**src/rtl/pixels_sequencer.sv**
```systemverilog
// Pixel-window sequencer: after each buffer load, steps the pixel-select mux
// through NUM_WIN windows, one per completed calculation, gating the calc unit.
module pixels_sequencer #(
    parameter int NUM_WIN = 4,
    parameter int SEL_W   = 3
) (
    input  logic             clk,
    input  logic             n_rst,
    input  logic             load_enable,
    input  logic             calc_done,
    input  logic             hold,
    input  logic             loop_mode,
    output logic [SEL_W-1:0] select,
    output logic             calc_enable,
    output logic             busy,
    output logic             seq_done,
    output logic             abort
);

    generate
        if (NUM_WIN < 2 || NUM_WIN > 255 || (2 ** SEL_W) <= NUM_WIN) begin : g_param_check
            $error("pixels_sequencer: NUM_WIN must be 2..255 and fit in SEL_W bits");
        end
    endgenerate

    localparam logic [SEL_W-1:0] LAST_WIN  = SEL_W'(NUM_WIN);
    localparam logic [SEL_W-1:0] FIRST_WIN = SEL_W'(1);

    typedef enum logic {
        IDLE,
        ACTIVE
    } state_t;

    state_t           state, state_n;
    logic [SEL_W-1:0] win, win_n;
    logic             seq_done_n, abort_n;
    logic             accept;

    always_ff @(posedge clk or negedge n_rst) begin
        if (!n_rst) begin
            state    <= IDLE;
            win      <= '0;
            seq_done <= 1'b0;
            abort    <= 1'b0;
        end else begin
            state    <= state_n;
            win      <= win_n;
            seq_done <= seq_done_n;
            abort    <= abort_n;
        end
    end

    // A calc_done seen while held is dropped, never queued.
    assign accept = calc_done & ~hold;

    always_comb begin
        state_n    = state;
        win_n      = win;
        seq_done_n = 1'b0;
        abort_n    = 1'b0;
        case (state)
            IDLE: begin
                if (load_enable) begin
                    state_n = ACTIVE;
                    win_n   = FIRST_WIN;
                end
            end
            ACTIVE: begin
                if (win == LAST_WIN) begin
                    // Completion wins over a simultaneous load; the load only decides restart vs idle.
                    if (accept) begin
                        seq_done_n = 1'b1;
                        if (load_enable || loop_mode) begin
                            win_n = FIRST_WIN;
                        end else begin
                            state_n = IDLE;
                            win_n   = '0;
                        end
                    end else if (load_enable) begin
                        win_n   = FIRST_WIN;
                        abort_n = 1'b1;
                    end
                end else begin
                    if (accept) begin
                        win_n = win + 1'b1;
                    end else if (load_enable) begin
                        win_n   = FIRST_WIN;
                        abort_n = 1'b1;
                    end
                end
            end
            default: begin
                state_n = IDLE;
                win_n   = '0;
            end
        endcase
    end

    assign busy        = (state == ACTIVE);
    assign select      = busy ? win : '0;
    assign calc_enable = busy & ~hold;

endmodule

```
**config.mk**
```make
export PLATFORM = ihp-sg13g2
export DESIGN_NAME = pixels_sequencer
export DESIGN_NICKNAME = d
export VERILOG_FILES = /design/src/rtl/pixels_sequencer.sv
export SDC_FILE = /design/constraint.sdc
export NUM_CORES = 1
export LEC_CHECK = 0
export ABC_AREA = 1
export BUFFER_PORTS_ARGS = -buffer_cell sg13g2_buf_4
export CORE_AREA = 20 20 83 86
export CTS_BUF_LIST = sg13g2_buf_16
export DETAILED_ROUTE_END_ITERATION = 10
export DIE_AREA = 0 0 103 106
export PLACE_DENSITY = 0.38
export SYNTH_ARGS = -nofsm -noshare
export SYNTH_HDL_FRONTEND = slang
export SYNTH_SLANG_ARGS = --single-unit
```
**constraint.sdc**
```tcl
create_clock -name clk -period 0.8 [get_ports clk]
set_input_delay 0.08 -clock clk [delete_from_list [all_inputs] [get_ports clk]]
set_output_delay 0.08 -clock clk [all_outputs]
set_load 0.005 [all_outputs]
```
# == Word-level counts from Yosys, hierarchy flattened ==
# Cells that the tools add are included.
# word_totals
output_inout_bits,7
register_bits,6
# classes
reduce_logical,1
n_bitwise,4
mux,17
addsub,1
n_eq_ne,1
# op_table
operator,n
3-bit two-way mux,5
1-bit two-way mux,10
3-bit case mux with 2 select lines,1
3-bit by 1-bit adder with 3-bit output (second input constant),1
3-bit equality test (second input constant),1
1-bit AND,2
1-bit inverter,2
1-bit case mux with 2 select lines,1
1-bit logical OR,1

# == Longest topological paths before layout ==
# Gate-level depths: netlist of run 1.
# logic_depth
word_depth,5
mapped_depth,5
ltp_nobuf,5

# == Worst setup path after synthesis of run 1 ==
# No wires, ideal clock.
# synth_timing
kind,register -> register
from,reg state (netlist: busy)
to,reg state (netlist: busy)
n_path_buf,0
path_stages_with_launch,4
slack_ps,69
period_less_slack_ps,731
t_arrival_ps,605
setup_time_ps,126
path_cell_list,dfrbpq_1 nand3_1 nor3_1 a21oi_1
# synth_between
elab_chain_cells,2
# synth_rtl
element,line_no,text
from (decl),34,"state_t state, state_n;"
from (signal assigned),46,state <= state_n;
1-bit inverter,n/a,
1-bit case mux with 2 select lines *,61,case (state)
net state_n,34,
# Mark *: on every way through the listed nets, which the timed path passes. The rest lies on a longest branch.

# == Worst setup path in the final report of run 1 ==
# layout_timing
from,reg state (netlist: busy)
to,out calc_enable
# layout_between
elab_chain_cells,1
# layout_rtl
element,line_no,text
1-bit AND,101,assign calc_enable = busy & ~hold;
to (decl),14,"output logic calc_enable,"
# No other way between the ends.

==> metrics.md, run 1 <==
| Metric | Value |
|---|---|
| Clock transition at path regs | `0.02 ns` |
| Post-DRT Antenna Nets | `0` |
| Grt peak-use layer | `Metal2` |
| Post-synthesis sequential area ratio | `53.8%` |
| Netlist Area Pre-Place | `546 µm²` |
| Worst-margin pin slew | `0.155 ns` |
| Tap cells | `0` |
| Max-fanout violation count | `0` |
| Fmax achieved | `1440 MHz` |
| P_leak | `186 nW` |
| Synth area leader | `dfrbpq_1` |
| Fill cell count | `273` |
| Hold depth | `2` |
| Post-DP Area | `749 µm²` |
| Setup Fix Bufs, Post-CTS | `0` |
| Post-synth top cells | `nand2_1, inv_1, dfrbpq_1` |
| Avg Cell Area, Syn | `14.0 µm²` |
| TNS Setup | `0 ns` |
| First-pass GRT wire length | `2030 µm` |
| RD Place Congestion | `0.468` |
| P&R area growth vs syn | `62.5%` |
| Final worst path period share | `86.7%` |
| Hold buffer count at CTS | `0` |
| Synth warn | `1` |
| CP required | `0.72 ns` |
| PwrDens | `1470 nW/µm²` |
| Largest net degree at the start of global routing | `7` |
| Post-Synthesis Cells | `39` |
| Total number of vias | `293` |
| Design area | `887 µm²` |
| Root Driver | `buf_16` |
| Clk Latency, worst-skew pair | `0.12 ns` |
| Metal3 Use GR | `2.63%` |
| Max clock buf depth | `2` |
| Final HPWL DP | `1000 µm` |
| Cell with the most instances after synthesis | `nand2_1` |
| Share of layout cells above drive strength 1 | `29.3%` |
| Die Ht | `106 µm` |
| Total iterations of the first detailed-routing run | `2` |
| Critical path endpoint category | `output pin` |
| H-tree depth | `1` |
| Num CTS Buffers | `3` |
| Top cell type's share of synthesized area | `53.8%` |
| Global route overflow | `0` |
| Final worst path period need | `0.694 ns` |
| Row cnt | `16` |
| Syn nets | `45` |
| Clock skew | `0.0000653 ns` |
| FF+latch count, synth | `6` |
| R2r worst-path depth | `3` |
| Final Hold Vio Count | `0` |
| Number of global-route vias before repair | `317` |
| IO Pins | `13` |
| Drt drc | `0` |
| Clock tree sinks | `6` |
| Final Non-Filler Cells | `58` |
| HP Class | `in -> reg` |
| Synth Flop Type | `dfrbpq_1` |
| Power, Total | `1.31 mW` |
| Post-DR vias/cell | `5.05` |
| Die area | `10,900 µm²` |
| GRT Total Usage | `1.87%` |
| Status | `finished, final reports clean` |
| Fin nets | `66` |
| RSZ-0062 raised after global routing | `no` |
| Initial DRC count | `15` |
| Metal4 capacity usage during global routing | `0%` |
| Inst Count DP | `55` |
| Hold WS | `0.113 ns` |
| Kind of critical path | `reg -> out` |
| Diodes inserted | `0` |
| Count of different cell masters after synthesis | `11` |
| Core ar. | `3770 µm²` |
| CTS tree | `done` |
| Die W | `103 µm` |
| Final setup fails | `0` |
| Worst path arrival time | `0.61 ns` |
| CP Max Fanout | `6` |
| Area of the multi-input gates | `201 µm²` |
| Sequential cell area | `294 µm²` |
| Area contributors post-synth | `dfrbpq_1, nand2_1, inv_1, nand3_1, a21oi_1` |
| Slew Limit Fails | `0` |
| Max-cap violations | `0` |
| Initial Util | `14.5%` |
| Initial antenna violation count | `0` |
| CP Launch Type | `register` |
| Buffers on Ports | `12` |
| GRT Metal2 Usage | `5.24%` |
| Total Wirelength | `1180 µm` |
| Slew margin rel. | `93.8%` |
| Worst vdd ir | `2850 µV` |
| Avg WL per Cell | `20.3 µm` |
[layer usage]
| layer | up-vias | wire (µm) |
|---|---|---|
| Metal2 | 129 | 662 |
| Metal1 | 164 | - |
| Metal5 | - | 0 |
| Metal3 | 0 | 514 |
| Metal4 | 0 | 0 |
[registers in the layout (all words and copies together), names as in the netlist]
| register | count |
|---|---|
| busy | 1 |
| seq_done | 1 |
| abort | 1 |
| win | 3 |
[worst max-delay path, stage by stage (launching register included)]
cell      delay (ns)
dfrbpq_1        0.18
buf_2           0.11
inv_1           0.05
nor2_1          0.06
buf_4           0.10
[cell type report]
cell class                 count  area share, %
sequential                     6           33.1
timing repair buffer          16           23.1
multi-input combinational     24           22.7
clock buffer                   3           15.3
inverter                       9           5.73
[per-stage QoR]
step | setup slack (ns) | utilization, %
finish | 0.106 | 23.5
global route | 0.00602 | 23.5
CTS | 0.0553 | 23.5
detailed placement | 0.121 | 19.9
global placement | 0.119 | 19.9
floorplan | 0.0687 | -
[cell usage in the layout (no fill, tap or decap)]
master    instances
buf_2             1
buf_1             3
a21oi_1           3
buf_4            12
nand2_1          10
nor2_1            2
buf_16            3
xor2_1            1
o21ai_1           2
nand2b_1          1
inv_1             8
nor3_1            1
nand3_1           4
dfrbpq_1          6
inv_2             1
[path summary, 6_finish.rpt]
check,endpoint,slack [ns],startpoint
setup / recovery,calc_enable,0.11,busy
hold / removal,abort,0.11,calc_done
setup reg to reg,win[0],0.11,busy
hold reg to reg,win[0],0.33,win[0]
max in group asynchronous,seq_done,0.61,n_rst
min in group asynchronous,abort,0.17,n_rst
[report_power, final]
group	internal [mW]	switching, mW
registers	0.454	0.0181
logic	0.0936	0.0779
clock network	0.544	0.119
[cell families after synthesis]
group	after synthesis	synth area share [%]
xor+xnor	1	2.66
compound gates	5	8.31
simple gates	18	25.9
buf+inv	9	9.30
flops	6	53.8
[timing repair]
action / CTS / global route
setup endpoints to repair: 0 / 1
resized for setup: 0 / 1
hold endpoints to repair: 0 / 0
(Power assumes the default switching activity.)
==> run 2, diff against run 1 <==
--- a/config.mk
+++ b/config.mk
@@ -12,6 +12,8 @@
 export DETAILED_ROUTE_END_ITERATION = 10
 export DIE_AREA = 0 0 103 106
 export PLACE_DENSITY = 0.38
+export RECOVER_POWER = 50
+export REMOVE_ABC_BUFFERS = 1
 export SYNTH_ARGS = -nofsm -noshare
 export SYNTH_HDL_FRONTEND = slang
 export SYNTH_SLANG_ARGS = --single-unit
==> run 2 against run 1 <==
Net effect: first-iteration DRC count decreased by 13%; sequential share of layout area increased by 0.27 points; clock power about the same; register-to-register slack about the same; sequential power hardly changed; critical path depth is the same; via count decreased by 0.68%; routed wire length is 0.25% higher.
==> metrics.md, run 2 (synthesized netlist as in run 1, its figures left out) <==
| Metric | Value |
|---|---|
| Global route overflow | `0` |
| Core ar. | `3770 µm²` |
| GRT Total Usage | `1.87%` |
| CP required | `0.72 ns` |
| Buffers on Ports | `12` |
| Initial Util | `14.5%` |
| Hold Startpoint | `calc_done` |
| Die area | `10,900 µm²` |
| Fin nets | `66` |
| Final HPWL DP | `1000 µm` |
| Share of layout cells above drive strength 1 | `24.1%` |
| Hold buffer count at CTS | `0` |
| HP Class | `in -> reg` |
| Clock transition at path regs | `0.02 ns` |
| Root Driver | `buf_16` |
| PwrDens | `1480 nW/µm²` |
| Reg2reg start | `busy` |
| Max FFs per register | `3` |
| IO Pins | `13` |
| Worst path arrival time | `0.61 ns` |
| Clock tree sinks | `6` |
| Max-fanout violation count | `0` |
| H-tree depth | `1` |
| Tap cells | `0` |
| Most common cell after layout, fill and taps aside | `nand2_1` |
| Worst-margin pin slew | `0.175 ns` |
| Final setup fails | `0` |
| Number of global-route vias before repair | `317` |
| Hold WS | `0.113 ns` |
| Slew margin rel. | `93.0%` |
| Clock skew | `0.0000653 ns` |
| Die Ht | `106 µm` |
| Commonest cells after routing, fill and taps aside | `nand2_1, buf_4, inv_1` |
| Dpl ws | `0.121 ns` |
| Status | `finished, final reports clean` |
| CTS tree | `done` |
| Row cnt | `16` |
| Final worst path period need | `0.694 ns` |
| Clk Latency, worst-skew pair | `0.12 ns` |
| Final worst path period share | `86.7%` |
| CP Launch Type | `register` |
| Post-DP Area | `749 µm²` |
| Critical path endpoint category | `output pin` |
| Cts repair resizes | `0` |
| CP Max Fanout | `6` |
| Die W | `103 µm` |
| Setup Fix Bufs, Post-CTS | `0` |
| Num CTS Buffers | `3` |
| Design area | `880 µm²` |
| Avg WL per Cell | `20.3 µm` |
| Max clock buf depth | `2` |
| Total number of vias | `291` |
| RD Place Congestion | `0.468` |
| P&R area growth vs syn | `61.1%` |
| Final Hold Vio Count | `0` |
| Largest net degree at the start of global routing | `7` |
| Initial antenna violation count | `0` |
| RSZ-0062 raised after global routing | `no` |
| First-pass GRT wire length | `2030 µm` |
| Worst Setup SP | `busy` |
| Drt drc | `0` |
| Max-cap violations | `0` |
| Slew Limit Fails | `0` |
| TNS Setup | `0 ns` |
| Final WS setup | `0.106 ns` |
| Initial DRC count | `13` |
| Fill cell count | `274` |
| Kind of critical path | `reg -> out` |
| P_leak | `186 nW` |
| Total Wirelength | `1180 µm` |
| Post-DRT Antenna Nets | `0` |
| Top reg by flops | `win` |
| Worst vdd ir | `2850 µV` |
| Post-DR vias/cell | `5.02` |
| Diodes inserted | `0` |
| Fmax achieved | `1440 MHz` |
| Total iterations of the first detailed-routing run | `2` |
[run 2: cell count changes in the layout (fill, tap and decap cells not counted)]
cell           delta
dlygate4sd2_1     +2
buf_1             +1
buf_4             -3
[run 2: final cells by class]
class | count | area, µm² | share of cell area, %
clock buffer | 3 | 136 | 15.5
inverter | 9 | 50.8 | 5.77
multi-input combinational | 24 | 201 | 22.9
sequential | 6 | 294 | 33.4
timing repair buffer | 16 | 198 | 22.5
[run 2: final timing paths]
kind	end	slack, ns	cells after the start
hold / removal	abort	0.11	2
max in group asynchronous	seq_done	0.51	1
hold reg to reg	win[0]	0.33	2
setup / recovery	calc_enable	0.11	4
setup reg to reg	win[0]	0.11	3
min in group asynchronous	abort	0.27	1
[run 2: metal layers]
metal   share of wire [%]  vias up  wire (µm)  GRT usage [%]
Metal3                 44        0        514           2.63
Metal2                 56      127        666           5.24
Metal4                  0        0          0              0
Metal5                  0        -          0              0
Metal1                  -      164          -              -
[run 2: report_power, final]
part	total (mW)	switching (mW)	internal (mW)
Sequential	0.471	0.0177	0.454
Combinational	0.169	0.0780	0.0913
Clock	0.663	0.119	0.544
Total	1.30	0.215	1.09
[run 2: per-stage QoR]
stage	cells	utilization, %	power, mW
after floorplan	39	-	0.553
after global placement	55	19.9	0.651
after detailed placement	55	19.9	0.648
after CTS	58	23.5	1.32
after global routing	58	23.3	1.35
final	58	23.3	1.30
[run 2: worst max-delay path, stage by stage, from the launching register on]
cell	delay, ns
dfrbpq_1	0.18
buf_2	0.11
inv_1	0.05
nor2_1	0.06
buf_4	0.10
==> run 3, diff against run 2 <==
--- a/config.mk
+++ b/config.mk
@@ -5,12 +5,12 @@
 export SDC_FILE = /design/constraint.sdc
 export NUM_CORES = 1
 export LEC_CHECK = 0
-export ABC_AREA = 1
 export BUFFER_PORTS_ARGS = -buffer_cell sg13g2_buf_4
 export CORE_AREA = 20 20 83 86
 export CTS_BUF_LIST = sg13g2_buf_16
 export DETAILED_ROUTE_END_ITERATION = 10
 export DIE_AREA = 0 0 103 106
+export GPL_ROUTABILITY_DRIVEN = 0
 export PLACE_DENSITY = 0.38
 export RECOVER_POWER = 50
 export REMOVE_ABC_BUFFERS = 1
==> run 3 against run 2 <==
Net effect: first-iteration DRC count down 7.7%; register-to-register slack worse by 0.04 ns; final area up 4.9%; core utilization up 1.2 points; sequential share of layout area down 1.4 points; sequential power down 9.1%; cell count down 3.4%; global-route usage about the same; die area unchanged; synthesized cell count down 21%; clock skew up 0.00064 ns; largest cell class unchanged; highest routed layer unchanged.
==> metrics.md, run 3 <==
| Metric | Value |
|---|---|
| Clock skew | `0.000709 ns` |
| Max-fanout violation count | `0` |
| Clock tree sinks | `6` |
| Cell with the most instances after synthesis | `dfrbpq_1` |
| Global route overflow | `0` |
| Fill cell count | `263` |
| Synth warn | `1` |
| Count of different cell masters after synthesis | `17` |
| IO Pins | `13` |
| Top reg by flops | `win` |
| Fmax achieved | `1350 MHz` |
| Total iterations of the first detailed-routing run | `2` |
| Worst-margin pin slew | `0.185 ns` |
| Critical path endpoint category | `register` |
| Final Non-Filler Cells | `56` |
| Final core utilization | `24.5%` |
| Number of global-route vias before repair | `303` |
| FF+latch count, synth | `6` |
| Largest net degree at the start of global routing | `7` |
| Buffers on Ports | `12` |
| Total Wirelength | `1160 µm` |
| Sequential cell area | `296 µm²` |
| Status | `finished, final reports clean` |
| Area contributors post-synth | `dfrbpq_1, mux2_1, a221oi_1, nor2_1, inv_1` |
| Slew Limit Fails | `0` |
| Kind of critical path | `reg -> reg` |
| Diodes inserted | `0` |
| Worst path arrival time | `0.71 ns` |
| Total number of vias | `273` |
| Gate power share | `10.4%` |
| Initial Util | `14.3%` |
| Final Hold Vio Count | `0` |
| PwrDens | `1310 nW/µm²` |
| CP max-delay cell | `dfrbpq_2` |
| Die W | `103 µm` |
| CP Launch Type | `register` |
| Clk Latency, worst-skew pair | `0.12 ns` |
| P&R area growth vs syn | `71.4%` |
| Avg Cell Area, Syn | `17.4 µm²` |
| RSZ-0062 raised after global routing | `yes` |
| TNS Setup | `0 ns` |
| Synth area leader | `dfrbpq_1` |
| Initial DRC count | `12` |
| Post-synth top cells | `dfrbpq_1, inv_1, nor2_1` |
| Commonest cells after routing, fill and taps aside | `buf_1, buf_4, dfrbpq_1` |
| Final WS setup | `0.0616 ns` |
| Int Power | `1.04 mW` |
| Final worst path period need | `0.738 ns` |
| CP Cell Sequence | `nand3b_1 > buf_1 > a221oi_1` |
| H-tree depth | `1` |
| Most common cell after layout, fill and taps aside | `buf_1` |
| Wl on Metal2 | `684 µm` |
| Post-Synthesis Cells | `31` |
| Clock transition at path regs | `0.02 ns` |
| CTS tree | `done` |
| Fin nets | `64` |
| Max FFs per register | `3` |
| Share of layout cells above drive strength 1 | `26.8%` |
| Metal4 wire length | `0 µm` |
| Area of the multi-input gates | `230 µm²` |
| Slew margin rel. | `92.6%` |
| HP Class | `in -> reg` |
| Power, Total | `1.21 mW` |
| Drt drc | `0` |
| Synth Flop Type | `dfrbpq_1` |
| Max-cap violations | `0` |
| Post-DR vias/cell | `4.88` |
| P_leak | `185 nW` |
| First-pass GRT wire length | `1980 µm` |
| Tap cells | `0` |
| Num CTS Buffers | `3` |
| Hold buffer count at CTS | `0` |
| Core ar. | `3770 µm²` |
| CP required | `0.77 ns` |
| Netlist Area Pre-Place | `539 µm²` |
| GRT Total Usage | `1.83%` |
| Row cnt | `16` |
| Final setup fails | `0` |
| Dpl ws | `0.0372 ns` |
| Worst vdd ir | `1760 µV` |
| Initial antenna violation count | `0` |
| Final HPWL DP | `1010 µm` |
| Final worst path period share | `92.3%` |
| Avg WL per Cell | `20.8 µm` |
| Max clock buf depth | `2` |
| Top cell type's share of synthesized area | `54.5%` |
| Root Driver | `buf_16` |
| Register share of total power | `35.3%` |
| Post-DRT Antenna Nets | `0` |
| Inst Count DP | `52` |
| Psw | `172 µW` |
| Clk pwr share | `54.3%` |
| CP Max Fanout | `4` |
| Critical path's largest stage delay | `0.19 ns` |
| Switching Share | `14.2%` |
| Die area | `10,900 µm²` |
| Metal3 wire length | `479 µm` |
| Die Ht | `106 µm` |
| Post-synthesis sequential area ratio | `54.5%` |
-- run 3: cell types whose count changed after synthesis, moves of 2 or more --
cell,previous run,this run
mux2_1,0,2
nand2_1,10,2
a221oi_1,0,2
inv_1,8,4
nand3_1,4,0
nor2_1,2,4
a21oi_1,3,1
-- run 3: repair_timing --
item | 4_1_cts | 5_1_grt
endpoints found under the hold margin | 0 | 0
setup buffers | 0 | 1
resized for setup | 0 | 3
setup endpoints to repair | 0 | 6
-- run 3: final cells by class --
type                    instances  share of cell area [%]
inverters                       4                    2.36
multi-input cells              21                    25.0
flip-flops and latches          6                    32.0
clock buffers                   3                    14.7
repair buffers                 22                    25.9
-- run 3: logic make-up after synthesis --
logic type             count (synthesis)  synth area share, %
XOR/XNOR                               1                 2.69
buffers and inverters                  4                 4.04
AND/OR/NAND/NOR                       14                 23.2
AO/OA/AOI/OAI                          4                 8.75
multiplexers                           2                 6.73
flip-flops                             6                 54.5
-- run 3: path summary, 6_finish.rpt --
path	cells after the start	slack (ns)	startpoint	endpoint
setup / recovery	3	0.06	busy	win[0]
hold / removal	2	0.13	load_enable	abort
setup reg to reg	3	0.06	busy	win[0]
hold reg to reg	3	0.38	win[2]	seq_done
max in group asynchronous	1	0.51	n_rst	win[2]
min in group asynchronous	1	0.27	n_rst	busy
-- run 3: worst max-delay path, delay by kind of cell, from the launching register on --
| family | cells | cell delay [ns] |
|---|---|---|
| compound gates | 1 | 0.14 |
| flops | 1 | 0.19 |
| buf+inv | 1 | 0.12 |
| simple gates | 1 | 0.14 |
-- run 3: metal layers --
layer   global-route usage (%)  vias to the layer above  part of all wire [%]
Metal3                    2.57                        0                    41
Metal5                       0                        -                     0
Metal2                    5.15                      110                    59
Metal4                       0                        0                     0
Metal1                       -                      163                     -
-- run 3: metrics by stage --
step                hold WS, ns  area, µm²
finish                    0.130        924
global route              0.129        924
CTS                       0.127        914
detailed placement        0.251        778
global placement          0.252        778
floorplan                 0.176        539
-- run 3: power by group through the flow --
stage               registers, mW  clock network [mW]  logic, mW
global route                0.430               0.685      0.142
global placement            0.431                   0      0.130
floorplan                   0.436                   0     0.0469
finish                      0.428               0.658      0.127
CTS                         0.429               0.666      0.128
detailed placement          0.431                   0      0.127
